**src/rtl/down_sample_affine_loop_ctrl.sv**
```systemverilog
// down_sample_affine_loop_ctrl
//   Affine loop-nest controller for one scheduled op of the down_sample
//   pipeline. Walks a 4-level index vector in odometer order (ctrl_vars[3]
//   fastest) and raises en once per iteration. en goes to the ren/wen of the
//   op's unified-buffer ports. Issue is paced by a start delay, an initiation
//   interval and a stall input.
//
// Ports
//   clk        in   clock, all logic on posedge
//   rst        in   synchronous reset, active-high
//   flush      in   synchronous abort (same effect as rst)
//   start      in   launch request, sampled only in IDLE
//   stall      in   back-pressure, suppresses issue in the current cycle
//   en         out  issue strobe
//   ctrl_vars  out  loop indices [0]=root .. [3]=column, valid when en=1
//   busy       out  high in DELAY and RUN
//   done       out  one-cycle pulse after the final issue
//   perf_cycles, perf_stalls  out  only when DS_LOOP_CTRL_PERF_EN is defined
//
// Optional feature macro: DS_LOOP_CTRL_PERF_EN (performance counters).
//
// state | meaning
// IDLE  | waiting for start
// DELAY | counting down the start delay
// RUN   | issuing iterations, paced by II and stall
// DONE  | one-cycle done pulse, then back to IDLE

module down_sample_affine_loop_ctrl #(
  parameter int EXTENT0     = 1,
  parameter int EXTENT1     = 4,
  parameter int EXTENT2     = 32,
  parameter int EXTENT3     = 32,
  parameter int II          = 1,
  parameter int START_DELAY = 0
) (
  input  logic             clk,
  input  logic             rst,
  input  logic             flush,
  input  logic             start,
  input  logic             stall,
  output logic             en,
  output logic [3:0][15:0] ctrl_vars,
  output logic             busy,
  output logic             done
`ifdef DS_LOOP_CTRL_PERF_EN
  ,
  output logic [31:0]      perf_cycles,
  output logic [31:0]      perf_stalls
`endif
);

  localparam logic [15:0] E0_LAST    = 16'(EXTENT0 - 1);
  localparam logic [15:0] E1_LAST    = 16'(EXTENT1 - 1);
  localparam logic [15:0] E2_LAST    = 16'(EXTENT2 - 1);
  localparam logic [15:0] E3_LAST    = 16'(EXTENT3 - 1);
  localparam logic [7:0]  II_LAST    = 8'(II - 1);
  localparam logic [15:0] DELAY_LOAD = (START_DELAY > 0) ? 16'(START_DELAY - 1) : 16'd0;

  typedef enum logic [1:0] {
    S_IDLE  = 2'd0,
    S_DELAY = 2'd1,
    S_RUN   = 2'd2,
    S_DONE  = 2'd3
  } state_t;

  state_t           state;
  state_t           state_nxt;
  logic [7:0]       ii_cnt;
  logic [15:0]      delay_cnt;
  logic [3:0][15:0] idx_inc;
  logic             wrap3;
  logic             wrap2;
  logic             wrap1;
  logic             last_iter;
  logic             issue;
  logic             accept;

  assign accept = (state == S_IDLE) && start;
  assign issue  = (state == S_RUN) && (ii_cnt == 8'd0) && !stall;
  assign en     = issue;

  // Odometer carries: each level wraps only when every inner level wraps too.
  assign wrap3     = (ctrl_vars[3] == E3_LAST);
  assign wrap2     = wrap3 && (ctrl_vars[2] == E2_LAST);
  assign wrap1     = wrap2 && (ctrl_vars[1] == E1_LAST);
  assign last_iter = wrap1 && (ctrl_vars[0] == E0_LAST);

  always_comb begin
    idx_inc    = ctrl_vars;
    idx_inc[3] = wrap3 ? 16'd0 : ctrl_vars[3] + 16'd1;
    if (wrap3) begin
      idx_inc[2] = (ctrl_vars[2] == E2_LAST) ? 16'd0 : ctrl_vars[2] + 16'd1;
    end
    if (wrap2) begin
      idx_inc[1] = (ctrl_vars[1] == E1_LAST) ? 16'd0 : ctrl_vars[1] + 16'd1;
    end
    if (wrap1) begin
      idx_inc[0] = (ctrl_vars[0] == E0_LAST) ? 16'd0 : ctrl_vars[0] + 16'd1;
    end
  end

  always_comb begin
    state_nxt = state;
    busy      = 1'b0;
    done      = 1'b0;
    case (state)
      S_IDLE: begin
        if (start) begin
          state_nxt = (START_DELAY == 0) ? S_RUN : S_DELAY;
        end
      end
      S_DELAY: begin
        busy = 1'b1;
        if (delay_cnt == 16'd0) begin
          state_nxt = S_RUN;
        end
      end
      S_RUN: begin
        busy = 1'b1;
        if (issue && last_iter) begin
          state_nxt = S_DONE;
        end
      end
      S_DONE: begin
        done      = 1'b1;
        state_nxt = S_IDLE;
      end
      default: state_nxt = S_IDLE;
    endcase
  end

  always_ff @(posedge clk) begin
    if (rst || flush) begin
      state     <= S_IDLE;
      ii_cnt    <= 8'd0;
      delay_cnt <= 16'd0;
      ctrl_vars <= '0;
    end else begin
      state <= state_nxt;
      if (accept) begin
        // ii_cnt may still be counting down from the previous run's last issue.
        delay_cnt <= DELAY_LOAD;
        ii_cnt    <= 8'd0;
        ctrl_vars <= '0;
      end else begin
        if ((state == S_DELAY) && (delay_cnt != 16'd0)) begin
          delay_cnt <= delay_cnt - 16'd1;
        end
        if (issue) begin
          ii_cnt    <= II_LAST;
          ctrl_vars <= idx_inc;
        end else if (ii_cnt != 8'd0) begin
          ii_cnt <= ii_cnt - 8'd1;
        end
      end
    end
  end

`ifdef DS_LOOP_CTRL_PERF_EN
  always_ff @(posedge clk) begin
    if (rst || flush || accept) begin
      perf_cycles <= 32'd0;
      perf_stalls <= 32'd0;
    end else begin
      if (busy && (perf_cycles != 32'hFFFF_FFFF)) begin
        perf_cycles <= perf_cycles + 32'd1;
      end
      if ((state == S_RUN) && (ii_cnt == 8'd0) && stall && (perf_stalls != 32'hFFFF_FFFF)) begin
        perf_stalls <= perf_stalls + 32'd1;
      end
    end
  end
`endif

endmodule

```
**config.mk**
```make
export PLATFORM = ihp-sg13g2
export DESIGN_NAME = down_sample_affine_loop_ctrl
export DESIGN_NICKNAME = d
export VERILOG_FILES = /design/src/rtl/down_sample_affine_loop_ctrl.sv
export SDC_FILE = /design/constraint.sdc
export NUM_CORES = 1
export LEC_CHECK = 0
export ABC_CLOCK_PERIOD_IN_PS = 1400
export BUFFER_PORTS_ARGS = -buffer_cell sg13g2_buf_1
export CAP_MARGIN = 25
export CORE_MARGIN = 24
export CORE_UTILIZATION = 53
export DETAILED_ROUTE_END_ITERATION = 16
export HOLD_SLACK_MARGIN = 0.12
export PLACE_DENSITY = 0.79
export SETUP_SLACK_MARGIN = 0.2
export SLEW_MARGIN = 40
export SYNTH_ARGS = -nofsm -noshare
export SYNTH_HDL_FRONTEND = slang
export SYNTH_SLANG_ARGS = --single-unit
```
**constraint.sdc**
```tcl
create_clock -name clk -period 1.4 [get_ports clk]
set_input_delay 0.07 -clock clk [delete_from_list [all_inputs] [get_ports clk]]
set_output_delay 0.07 -clock clk [all_outputs]
set_load 0.02 [all_outputs]
```
# Word-level counts from Yosys, hierarchy flattened
# Index checks and enable logic that the tools add are counted.
[word_totals]
register_bits = 90
[op_classes]
n_reduce_logical = 23
n_addsub = 6
mux = 10
n_eq_ne = 9
[op_table]
columns = ["operator", "count"]
rows = [
  ["16-bit by 1-bit adder with 16-bit output, second input constant", 4],
  ["16-bit two-way mux", 4],
  ["16-bit by 5-bit equality test with 1-bit output, second input constant", 2],
  ["16-bit logical NOT", 2],
  ["16-bit by 2-bit equality test with 1-bit output, second input constant", 1],
  ["16-bit nonzero test", 1],
  ["16-bit by 1-bit subtractor with 16-bit output, second input constant", 1],
  ["1-bit logical AND", 8],
  ["8-bit logical NOT", 1],
  ["2-bit case mux with 4 select lines", 1],
  ["8-bit nonzero test", 1],
  ["8-bit by 1-bit subtractor with 8-bit output, second input constant", 1],
  ["2-bit two-way mux", 3],
  ["2-bit AND reduction", 3],
  ["2-bit equality test, second input constant", 2],
  ["2-bit != test, second input constant", 2],
  ["2-bit OR reduction", 2],
  ["3-bit AND reduction", 1],
  ["3-bit OR reduction", 1],
  ["2-bit by 1-bit equality test with 1-bit output, second input constant", 1],
  ["2-bit logical NOT", 1],
  ["1-bit two-way mux", 2],
  ["2-bit by 1-bit != test with 1-bit output, second input constant", 1],
  ["1-bit logical NOT", 1],
  ["1-bit logical OR", 1],
]

# Longest topological paths before layout
# Gate-level depths: netlist (run 1).
[depth]
depth_word = 7
mapped_depth = 8

# Worst setup path after synthesis (run 1)
# Ideal clock, no wire load.
[synth_path]
path_type = "register to register"
startpoint = "register ii_cnt[0]"
endpoint = "register ctrl_vars[49] in the netlist's numbering"
arrival_time_ns = 1.268
setup_slack_ns = 0.010
setup_ns = 0.122
stages_incl_launch_ff = 7
path_buffers = 1
path_cell_list = "dfrbpq_1 or4_1 buf_4 nor4_1 nand2_1 xor2_1 nor2_1"
[synth_between]
elab_chain_cells = 3
[synth_lines]
columns = ["item", "line_no", "source"]
rows = [
  ["from (decl)", "68", "logic [7:0] ii_cnt;"],
  ["from (signal assigned)", "153", "ii_cnt <= ii_cnt - 8'd1;"],
  ["8-bit logical NOT", "79", "assign issue = (state == S_RUN) && (ii_cnt == 8'd0) && !stall;"],
  ["1-bit logical AND (2 in a row)", "79", ""],
  ["named net en", "41", "output logic en,"],
  ["to (signal assigned)", "151", "ctrl_vars <= idx_inc;"],
  ["to (decl)", "42", "output logic [3:0][15:0] ctrl_vars,"],
]
# The timed path passes the listed nets, and every way through them passes these cells.
# A chain may end at the register's enable or synchronous reset.

# Final worst setup path (run 1)
[layout_path]
startpoint = "register ii_cnt[4]"
endpoint = "register ctrl_vars[7] in the netlist's numbering"
[layout_between]
elab_chain_cells = 4
[layout_lines]
columns = ["item", "line_no"]
rows = [
  ["8-bit logical NOT", "79"],
  ["1-bit logical AND (2 in a row)", "79"],
  ["2-bit AND reduction (no line)", "n/a"],
]
# No other way between the ends.

==> results of run 1 <==
-- registers in the layout, indices dropped and copies added (netlist names) --
signal / cells
ctrl_vars: 64
state: 2
delay_cnt: 16
ii_cnt: 8
-- routing by layer --
metal,wire (µm),global-route usage (%)
Metal2,11600,21.8
Metal3,8410,12.1
Metal4,1120,0.216
Metal5,0,0
-- final cells by class --
| type | instances | area share [%] |
|---|---|---|
| clock inverters | 6 | 0.260 |
| flip-flops and latches | 90 | 35.6 |
| tie cells | 90 | 5.21 |
| multi-input cells | 414 | 37.5 |
| inverters | 21 | 0.912 |
| clock buffers | 26 | 3.65 |
| repair buffers | 226 | 16.9 |
-- what timing repair did --
action                     4_1_cts  5_1_grt
pin swaps                       37       43
setup buffers                   33       23
hold endpoints to repair         3        0
hold buffers                     3        0
gates resized for setup         47       41
setup endpoints to repair       76       84
-- per-stage QoR --
step | instance area (µm²) | util (%) | TNS [ns] | power, µW | hold WS, ns
2_1_floorplan | 10200 | - | 0 | 3580 | 0.193
3_3_place_gp | 11100 | 64.7 | 0 | 3610 | 0.286
3_5_place_dp | 11100 | 64.7 | -0.0622 | 3610 | 0.299
4_1_cts | 12100 | 70.9 | 0 | 5250 | 0.138
5_1_grt | 12500 | 73.4 | -2.33 | 5390 | 0.162
6_report | 12500 | 73.4 | -0.165 | 5230 | 0.164
-- synth_stat cells, drive strengths merged, types with 4 or more instances --
cell type,count
nand3,20
mux2,31
dfrbpq,90
nand2,31
nor4,35
nand3b,4
or2,10
nand2b,8
a21oi,35
xor2,13
or4,13
nor2,74
nor3,26
nand4,20
inv,21
xnor2,5
or3,19
buf,42
o21ai,30
and2,33
-- logic make-up after synthesis --
group           Yosys count  synth area share [%]
mux                      31                  5.99
other cells               1                0.0773
xor+xnor                 18                  2.78
flops                    90                  47.0
compound gates           67                  6.57
buf+inv                  63                  5.63
simple gates            298                  32.0
-- worst max-delay path by stage --
stage                                     from                    endpoint  slack (ns)  depth (start not counted)
floorplan           ctrl_vars[63]$_SDFFE_PP0P_  ctrl_vars[19]$_SDFFE_PP0P_         0.1                          8
global placement        ii_cnt[1]$_SDFFE_PP0P_  ctrl_vars[22]$_SDFFE_PP0P_       0.009                          7
detailed placement  ctrl_vars[55]$_SDFFE_PP0P_  ctrl_vars[30]$_SDFFE_PP0P_       -0.02                          6
CTS                     ii_cnt[3]$_SDFFE_PP0P_  ctrl_vars[13]$_SDFFE_PP0P_        0.02                          7
global route            ii_cnt[6]$_SDFFE_PP0P_   ctrl_vars[7]$_SDFFE_PP0P_       -0.16                          7
finish                  ii_cnt[4]$_SDFFE_PP0P_   ctrl_vars[7]$_SDFFE_PP0P_       -0.05                          7
-- where the power goes --
group          switching, µW  internal (µW)
clock network            689            947
logic                   83.7           31.1
registers              0.722           3480
-- tightest hold or removal path: cells and delay by family --
family	cells	cell delay [ns]
buffers and inverters	2	0.20
XOR/XNOR	1	0.08
AND/OR/NAND/NOR	2	0.11
==> qor.yml, run 1 <==
antenna_found_initial: 0
hold_class: "in -> reg"
drv_fanout: 1
clock.fmax_mhz: 688
start_util_pct: 54.9
yosysTopAreaCellShare_pct: 47.0
final_common_cell: "buf_1"
die_h_um: 181
grt_usage_pct: 8.24
cts_root_buf: "buf_4"
synth_area_per_cell_um2: 16.5
cts_buffer_depth: 2
synth_area_um2: 9380
holdPathStages: 5
cp_slowest_cell: "or4_1"
irDropWorstVdd_mv: 10.5
synth_cells: 568
hold_end: "ctrl_vars[48]$_SDFFE_PP0P_"
cp_max_fo: 8
grt_pass1_vias: 4953
port_buffers: 71
ys_seq_elements: 90
hold_violations: 0
fillers: 721
via_per_inst: 5.73
reg2reg_from: "ii_cnt[4]$_SDFFE_PP0P_"
cpLargestDelayFamily: "simple AND/OR/NAND/NOR gates"
period_minus_slack_ns: 1.45
firstDrtPassIters: 4
r2r_end: "ctrl_vars[7]$_SDFFE_PP0P_"
cts_tree: "built"
status: "complete, but fails checks"
clock-skew-final_ns: 0.00855
worstSetupPathType: "reg -> reg"
dp_cells: 782
max_slew_margin_pct: 90.0
synth-main-ff-cell: "dfrbpq_1"
critPathRequiredTime_ns: 1.62
ant_nets: 0
power_density_nw_per_um2: 417
fin_crit_sh_pct: 104
n_antenna_cell: 0
vias: 5004
dp_hpwl_um: 14900
pre_cts_slack_ns: -0.0213
coreArea_um2: 17100
critical_path.cell_chain: "or4_1 -> nor2_2 -> nand3_1 -> buf_8 -> buf_1 -> nor4_2 -> mux2_1"
io_pins: 72
crit_path_max_incr_delay_ns: 0.26
yosys_warnings: 1
die_x_um: 181
rsz0062_at_grt: "true"
maxCapViolCount: 0
grt_overflow: 0
wl_per_cell_um: 24.2
ys_top_cells_by_area: "dfrbpq_1, mux2_1, nor2_1"
startpoint_type: "flop"
drc_errors: 0
clk_pin_slew_worst_paths_ns: 0.04
r2r_setup_slack_ns: -0.05
wirelength_um: 21100
slew_viol_final: 0
clock_sinks: 90
insertion_delay_ns: 0.34
ys_types: 32
cts_made_buffers: 17
multi_input_area_um2: 4710
end_kind: "flop"
p_leak_uw: 0.368
synth_area_leader_cell: "dfrbpq_1"
ys_seq_area_share_pct: 47.0
hp-start: "stall"
grt_first_pass_wirelength_um: 31900
finalNetCount: 865
tightest_slew_ns: 0.251
drive_gt1_share_pct: 18.3
drt_iter0_markers: 293
seq_area_um2: 4460
setup_ws_ns: -0.0543
cp.arrival_ns: 1.67
die-area_um2: 32800
rows: 34
violations: "max-fanout violations, negative setup slack"
finalNonFillerCells: 873
finalSetupViolCount: 8
tap_cells: 0
layout_common_cells: "buf_1, tiehi, nor2_1"
crit_buf_inv: 2
cts_htree_levels: 4
grt_max_degree: 17
ff2ff_path_depth: 7
gp_congestion: 0.533
syn_to_final_growth_pct: 33.6
Power figures use the tool's default switching activity.
==> run 2, diff against run 1 <==
--- a/config.mk
+++ b/config.mk
@@ -8,6 +8,7 @@
 export ABC_CLOCK_PERIOD_IN_PS = 1400
 export BUFFER_PORTS_ARGS = -buffer_cell sg13g2_buf_1
 export CAP_MARGIN = 25
+export CORE_ASPECT_RATIO = 2
 export CORE_MARGIN = 24
 export CORE_UTILIZATION = 53
 export DETAILED_ROUTE_END_ITERATION = 16
==> run 2 against run 1 <==
The run still ends with max-fanout violations, negative setup slack unresolved. Highest routed layer is now Metal5. Clock power rose by 61%. Via count is 2.0% higher. Count of clock-buffer cells in the layout down 1. Largest cell class unchanged.
==> qor.yml, run 2 (synthesized netlist as in run 1, its figures left out) <==
drive_gt1_share_pct: 19.3
finalNetCount: 857
max_slew_margin_pct: 89.7
insertion_delay_ns: 0.30
r2r_end: "ctrl_vars[5]$_SDFFE_PP0P_"
rsz0062_at_grt: "true"
firstDrtPassIters: 5
seq_area_um2: 4450
reg.largest.list: "ctrl_vars x64, delay_cnt x16, ii_cnt x8"
final_common_cell: "buf_1"
power_density_nw_per_um2: 481
clock-skew-final_ns: 0.00551
dp_cells: 784
critPathRequiredTime_ns: 1.58
start_util_pct: 53.9
end_kind: "flop"
n_antenna_cell: 0
syn_to_final_growth_pct: 38.1
gp_congestion: 0.515
ff2ff_path_depth: 8
period_minus_slack_ns: 1.44
via_per_inst: 5.91
cp_max_fo: 8
cts_htree_levels: 4
hp-start: "stall"
r2r_setup_slack_ns: -0.04
wl_per_cell_um: 25.6
ant_nets: 0
maxCapViolCount: 0
die-area_um2: 33600
drv_fanout: 1
setup_ws_ns: -0.0372
antenna_found_initial: 0
die_x_um: 142
tightest_slew_ns: 0.258
violations: "max-fanout violations, negative setup slack"
cts_made_buffers: 17
startpoint_type: "flop"
grt_overflow: 0
worstSetupPathType: "reg -> reg"
reg2reg_from: "ctrl_vars[56]$_SDFFE_PP0P_"
fillers: 755
wirelength_um: 22100
finalNonFillerCells: 864
finalSetupViolCount: 6
drc_errors: 0
vias: 5102
io_pins: 72
cp.arrival_ns: 1.62
die_h_um: 236
max_flop_register: "ctrl_vars"
coreArea_um2: 17400
irDropWorstVdd_mv: 9.68
cts_tree: "built"
hold_end: "ctrl_vars[34]$_SDFFE_PP0P_"
grt_usage_pct: 8.83
status: "complete, but fails checks"
grt_max_degree: 17
slew_viol_final: 0
layout_common_cells: "buf_1, tiehi, nor2_1"
rows: 49
multi_input_area_um2: 4770
clock_sinks: 90
p_leak_uw: 0.367
grt_pass1_vias: 4787
clock.fmax_mhz: 696
hold_class: "in -> reg"
clk_pin_slew_worst_paths_ns: 0.03
port_buffers: 71
holdPathStages: 5
fin_crit_sh_pct: 103
cts_root_buf: "buf_8"
hold_violations: 0
utilization_pct: 74.4
drt_iter0_markers: 397
tap_cells: 0
largest_reg_flops: 64
grt_first_pass_wirelength_um: 32700
dp_hpwl_um: 15700
cts_buffer_depth: 2
[run 2: cell types whose count changed in the layout (fill, tap and decap cells not counted), sizes merged]
cell / previous run / this run
buf: 249 / 241
dlygate4sd3: 3 / 2
[run 2: worst max-delay path, stage by stage, from the launching register on]
cell	delay [ns]
dfrbpq_2	0.18
nor4_2	0.18
and4_2	0.25
nand3_1	0.10
buf_4	0.12
buf_16	0.08
buf_16	0.08
nor4_2	0.13
mux2_1	0.19
[run 2: power breakdown]
group          internal, µW  total [µW]  switching [µW]
sequential             3480        3490           0.560
clock                  1790        2640             851
combinational          28.3         112            83.8
[run 2: area by class of cell]
cell class              instances  area share, %
multi-input cells             414           36.8
clock buffers                  25           6.23
tie cells                      90           5.04
clock inverters                 6          0.252
inverters                      21          0.882
flip-flops and latches         90           34.4
repair buffers                218           16.4
[run 2: metrics by stage]
stage                     setup WS (ns)  hold slack (ns)  area [µm²]  TNS (ns)  power (µW)
final                           -0.0372            0.217       13000   -0.0947        6240
after global routing            -0.0803            0.228       13000     -1.37        6360
after CTS                      -0.00641            0.195       12600  -0.00837        6230
after detailed placement         -0.119            0.301       11100     -1.10        3610
after global placement          -0.0950            0.289       11100    -0.503        3610
after floorplan                  0.0988            0.193       10200         0        3580
[run 2: what timing repair did]
action                                  CTS  global route
pin swaps                                35            35
setup buffers                            29            18
endpoints found under the hold margin     2             0
hold buffers                              2             0
endpoints found under the setup margin   77            83
resized for setup                        53            39
[run 2: worst max-delay path by stage]
stage / from / to / cells after the start
final: ctrl_vars[56]$_SDFFE_PP0P_ / ctrl_vars[5]$_SDFFE_PP0P_ / 8
after global routing: ctrl_vars[56]$_SDFFE_PP0P_ / ctrl_vars[6]$_SDFFE_PP0P_ / 8
after CTS: ctrl_vars[63]$_SDFFE_PP0P_ / ctrl_vars[5]$_SDFFE_PP0P_ / 8
after detailed placement: ctrl_vars[19]$_SDFFE_PP0P_ / ctrl_vars[11]$_SDFFE_PP0P_ / 6
after global placement: ctrl_vars[19]$_SDFFE_PP0P_ / ctrl_vars[11]$_SDFFE_PP0P_ / 6
after floorplan: ctrl_vars[63]$_SDFFE_PP0P_ / ctrl_vars[19]$_SDFFE_PP0P_ / 8
[run 2: layer usage]
layer	up-vias	track usage (%)	wire (µm)
Metal4	6	0.745	1670
Metal5	-	0	10
Metal1	2557	-	-
Metal3	244	10.5	7580
Metal2	2295	26.0	12900
==> run 3, diff against run 2 <==
--- a/config.mk
+++ b/config.mk
@@ -5,15 +5,15 @@
 export SDC_FILE = /design/constraint.sdc
 export NUM_CORES = 1
 export LEC_CHECK = 0
-export ABC_CLOCK_PERIOD_IN_PS = 1400
+export ABC_CLOCK_PERIOD_IN_PS = 1540
 export BUFFER_PORTS_ARGS = -buffer_cell sg13g2_buf_1
 export CAP_MARGIN = 25
 export CORE_ASPECT_RATIO = 2
 export CORE_MARGIN = 24
-export CORE_UTILIZATION = 53
+export CORE_UTILIZATION = 58
 export DETAILED_ROUTE_END_ITERATION = 16
 export HOLD_SLACK_MARGIN = 0.12
-export PLACE_DENSITY = 0.79
+export PLACE_DENSITY = 0.82
 export SETUP_SLACK_MARGIN = 0.2
 export SLEW_MARGIN = 40
 export SYNTH_ARGS = -nofsm -noshare
==> constraint.sdc (replaced) <==
create_clock -name clk -period 1.54 [get_ports clk]
set_input_delay 0.077 -clock clk [delete_from_list [all_inputs] [get_ports clk]]
set_output_delay 0.077 -clock clk [all_outputs]
set_load 0.02 [all_outputs]
==> run 3 against run 2 <==
Largest power group unchanged. The run ends with max-fanout violations unresolved. Flip-flop and latch count did not move. Hold slack better by 0.021 ns. Total power shrank 9.4%.
==> qor.yml, run 3 (synthesized netlist as in run 1, its figures left out) <==
cts_buffer_depth: 2
antenna_found_initial: 0
total_power_uw: 5650
irDropWorstVdd_mv: 5.33
r2r_setup_slack_ns: 0.01
cp_max_fo: 6
rsz0062_at_grt: "true"
crit_end: "ctrl_vars[7]$_SDFFE_PP0P_"
insertion_delay_ns: 0.30
firstDrtPassIters: 4
layout_common_cells: "buf_1, tiehi, nor2_1"
critical_path.cell_chain: "nor4_2 -> and4_2 -> nand3_1 -> buf_4 -> buf_8 -> nor4_2 -> mux2_1"
drv_fanout: 1
dp_cells: 754
drt_iter0_markers: 422
cp_slowest_cell: "and4_2"
cts_tree: "built"
reg2reg_from: "ctrl_vars[54]$_SDFFE_PP0P_"
fin_area_um2: 12600
drc_errors: 0
r2r_end: "ctrl_vars[7]$_SDFFE_PP0P_"
critPathRequiredTime_ns: 1.72
cp.arrival_ns: 1.71
ant_nets: 0
gp_congestion: 0.528
clock.fmax_mhz: 654
coreArea_um2: 15600
grt_pass1_vias: 4725
cts_htree_levels: 4
slew_viol_final: 0
hold_class: "in -> reg"
timing.critical_path.from: "ctrl_vars[54]$_SDFFE_PP0P_"
violations: "max-fanout violations"
port_buffers: 71
cpMostUsedCell: "nor4_2"
clk_pin_slew_worst_paths_ns: 0.03
die-area_um2: 31400
via_per_inst: 6.12
dp_hpwl_um: 15000
ff2ff_path_depth: 7
grt_usage_pct: 8.89
cts_made_buffers: 17
clock-skew-final_ns: 0.00913
period_minus_slack_ns: 1.53
max_flop_register: "ctrl_vars"
clock_sinks: 90
io_pins: 72
dpl_cell_area_um2: 10700
fin_crit_sh_pct: 99.2
fin_hold_ws_ns: 0.237
syn_to_final_growth_pct: 34.4
grt_overflow: 0
status: "complete, but fails checks"
drive_gt1_share_pct: 15.8
worstSetupPathType: "reg -> reg"
cts_root_buf: "buf_8"
maxCapViolCount: 0
grt_max_degree: 17
grt_first_pass_wirelength_um: 31400
rows: 46
n_antenna_cell: 0
die_h_um: 228
utilization_pct: 80.8
p_leak_uw: 0.277
finalSetupViolCount: 0
largest_reg_flops: 64
reg.largest.list: "ctrl_vars x64, delay_cnt x16, ii_cnt x8"
wirelength_um: 22000
hold_violations: 0
startpoint_type: "flop"
final_common_cell: "buf_1"
start_util_pct: 60.1
finalNonFillerCells: 850
tightest_slew_ns: 0.218
wl_per_cell_um: 25.9
max_slew_margin_pct: 91.3
crit_path_max_incr_delay_ns: 0.24
tap_cells: 0
vias: 5201
finalNetCount: 842
die_x_um: 138
power_density_nw_per_um2: 448
fillers: 589
end_kind: "flop"
[run 3: how the worst min path moves through the flow]
stage                               start                    endpoint  slack, ns  depth (start not counted)
3_5_place_dp   delay_cnt[15]$_SDFFE_PP0P_  delay_cnt[15]$_SDFFE_PP0P_       0.29                          2
3_3_place_gp   delay_cnt[15]$_SDFFE_PP0P_  delay_cnt[15]$_SDFFE_PP0P_       0.28                          2
2_1_floorplan                       stall                          en       0.21                          1
5_1_grt                               rst  ctrl_vars[34]$_SDFFE_PP0P_       0.24                          5
6_report                              rst  delay_cnt[15]$_SDFFE_PP0P_       0.24                          6
4_1_cts                               rst  delay_cnt[15]$_SDFFE_PP0P_       0.22                          6
[run 3: area by class of cell]
class / instances / area [µm²] / share of cell area (%)
clock inverter: 6 / 32.7 / 0.259
multi-input combinational: 414 / 4680 / 37.1
inverter: 21 / 114 / 0.906
clock buffer: 26 / 815 / 6.46
timing repair buffer: 203 / 1870 / 14.8
sequential: 90 / 4450 / 35.3
tie: 90 / 653 / 5.18
[run 3: worst max-delay path: cells and delay by family, from the launching register on]
family	cells	cell delay, ns
buf+inv	2	0.23
flops	1	0.20
simple gates	4	0.77
mux	1	0.20
[run 3: power by group]
group | total, µW | internal, µW | switching (µW)
logic | 99.1 | 24.2 | 74.8
registers | 3170 | 3170 | 0.362
clock network | 2380 | 1630 | 750
[run 3: what timing repair did]
item | CTS | global route
endpoints found under the setup margin | 52 | 71
hold endpoints to repair | 3 | 0
cloned | 0 | 0
pin swaps | 34 | 37
setup buffers | 32 | 28
hold buffers | 4 | 0
resized for setup | 50 | 39
[run 3: through the flow]
| stage | setup TNS (ns) | worst slack [ns] |
|---|---|---|
| 6_report | 0 | 0.0119 |
| 3_3_place_gp | 0 | 0.0423 |
| 4_1_cts | 0 | 0.0872 |
| 3_5_place_dp | 0 | 0.00530 |
| 5_1_grt | -0.732 | -0.0564 |
| 2_1_floorplan | 0 | 0.200 |
[run 3: layer usage]
metal / vias to the layer above / routed length (µm) / GRT usage [%]
Metal4: 5 / 1600 / 0.281
Metal2: 2418 / 12600 / 26.5
Metal5: - / 46 / 0
Metal1: 2527 / - / -
Metal3: 251 / 7740 / 10.8
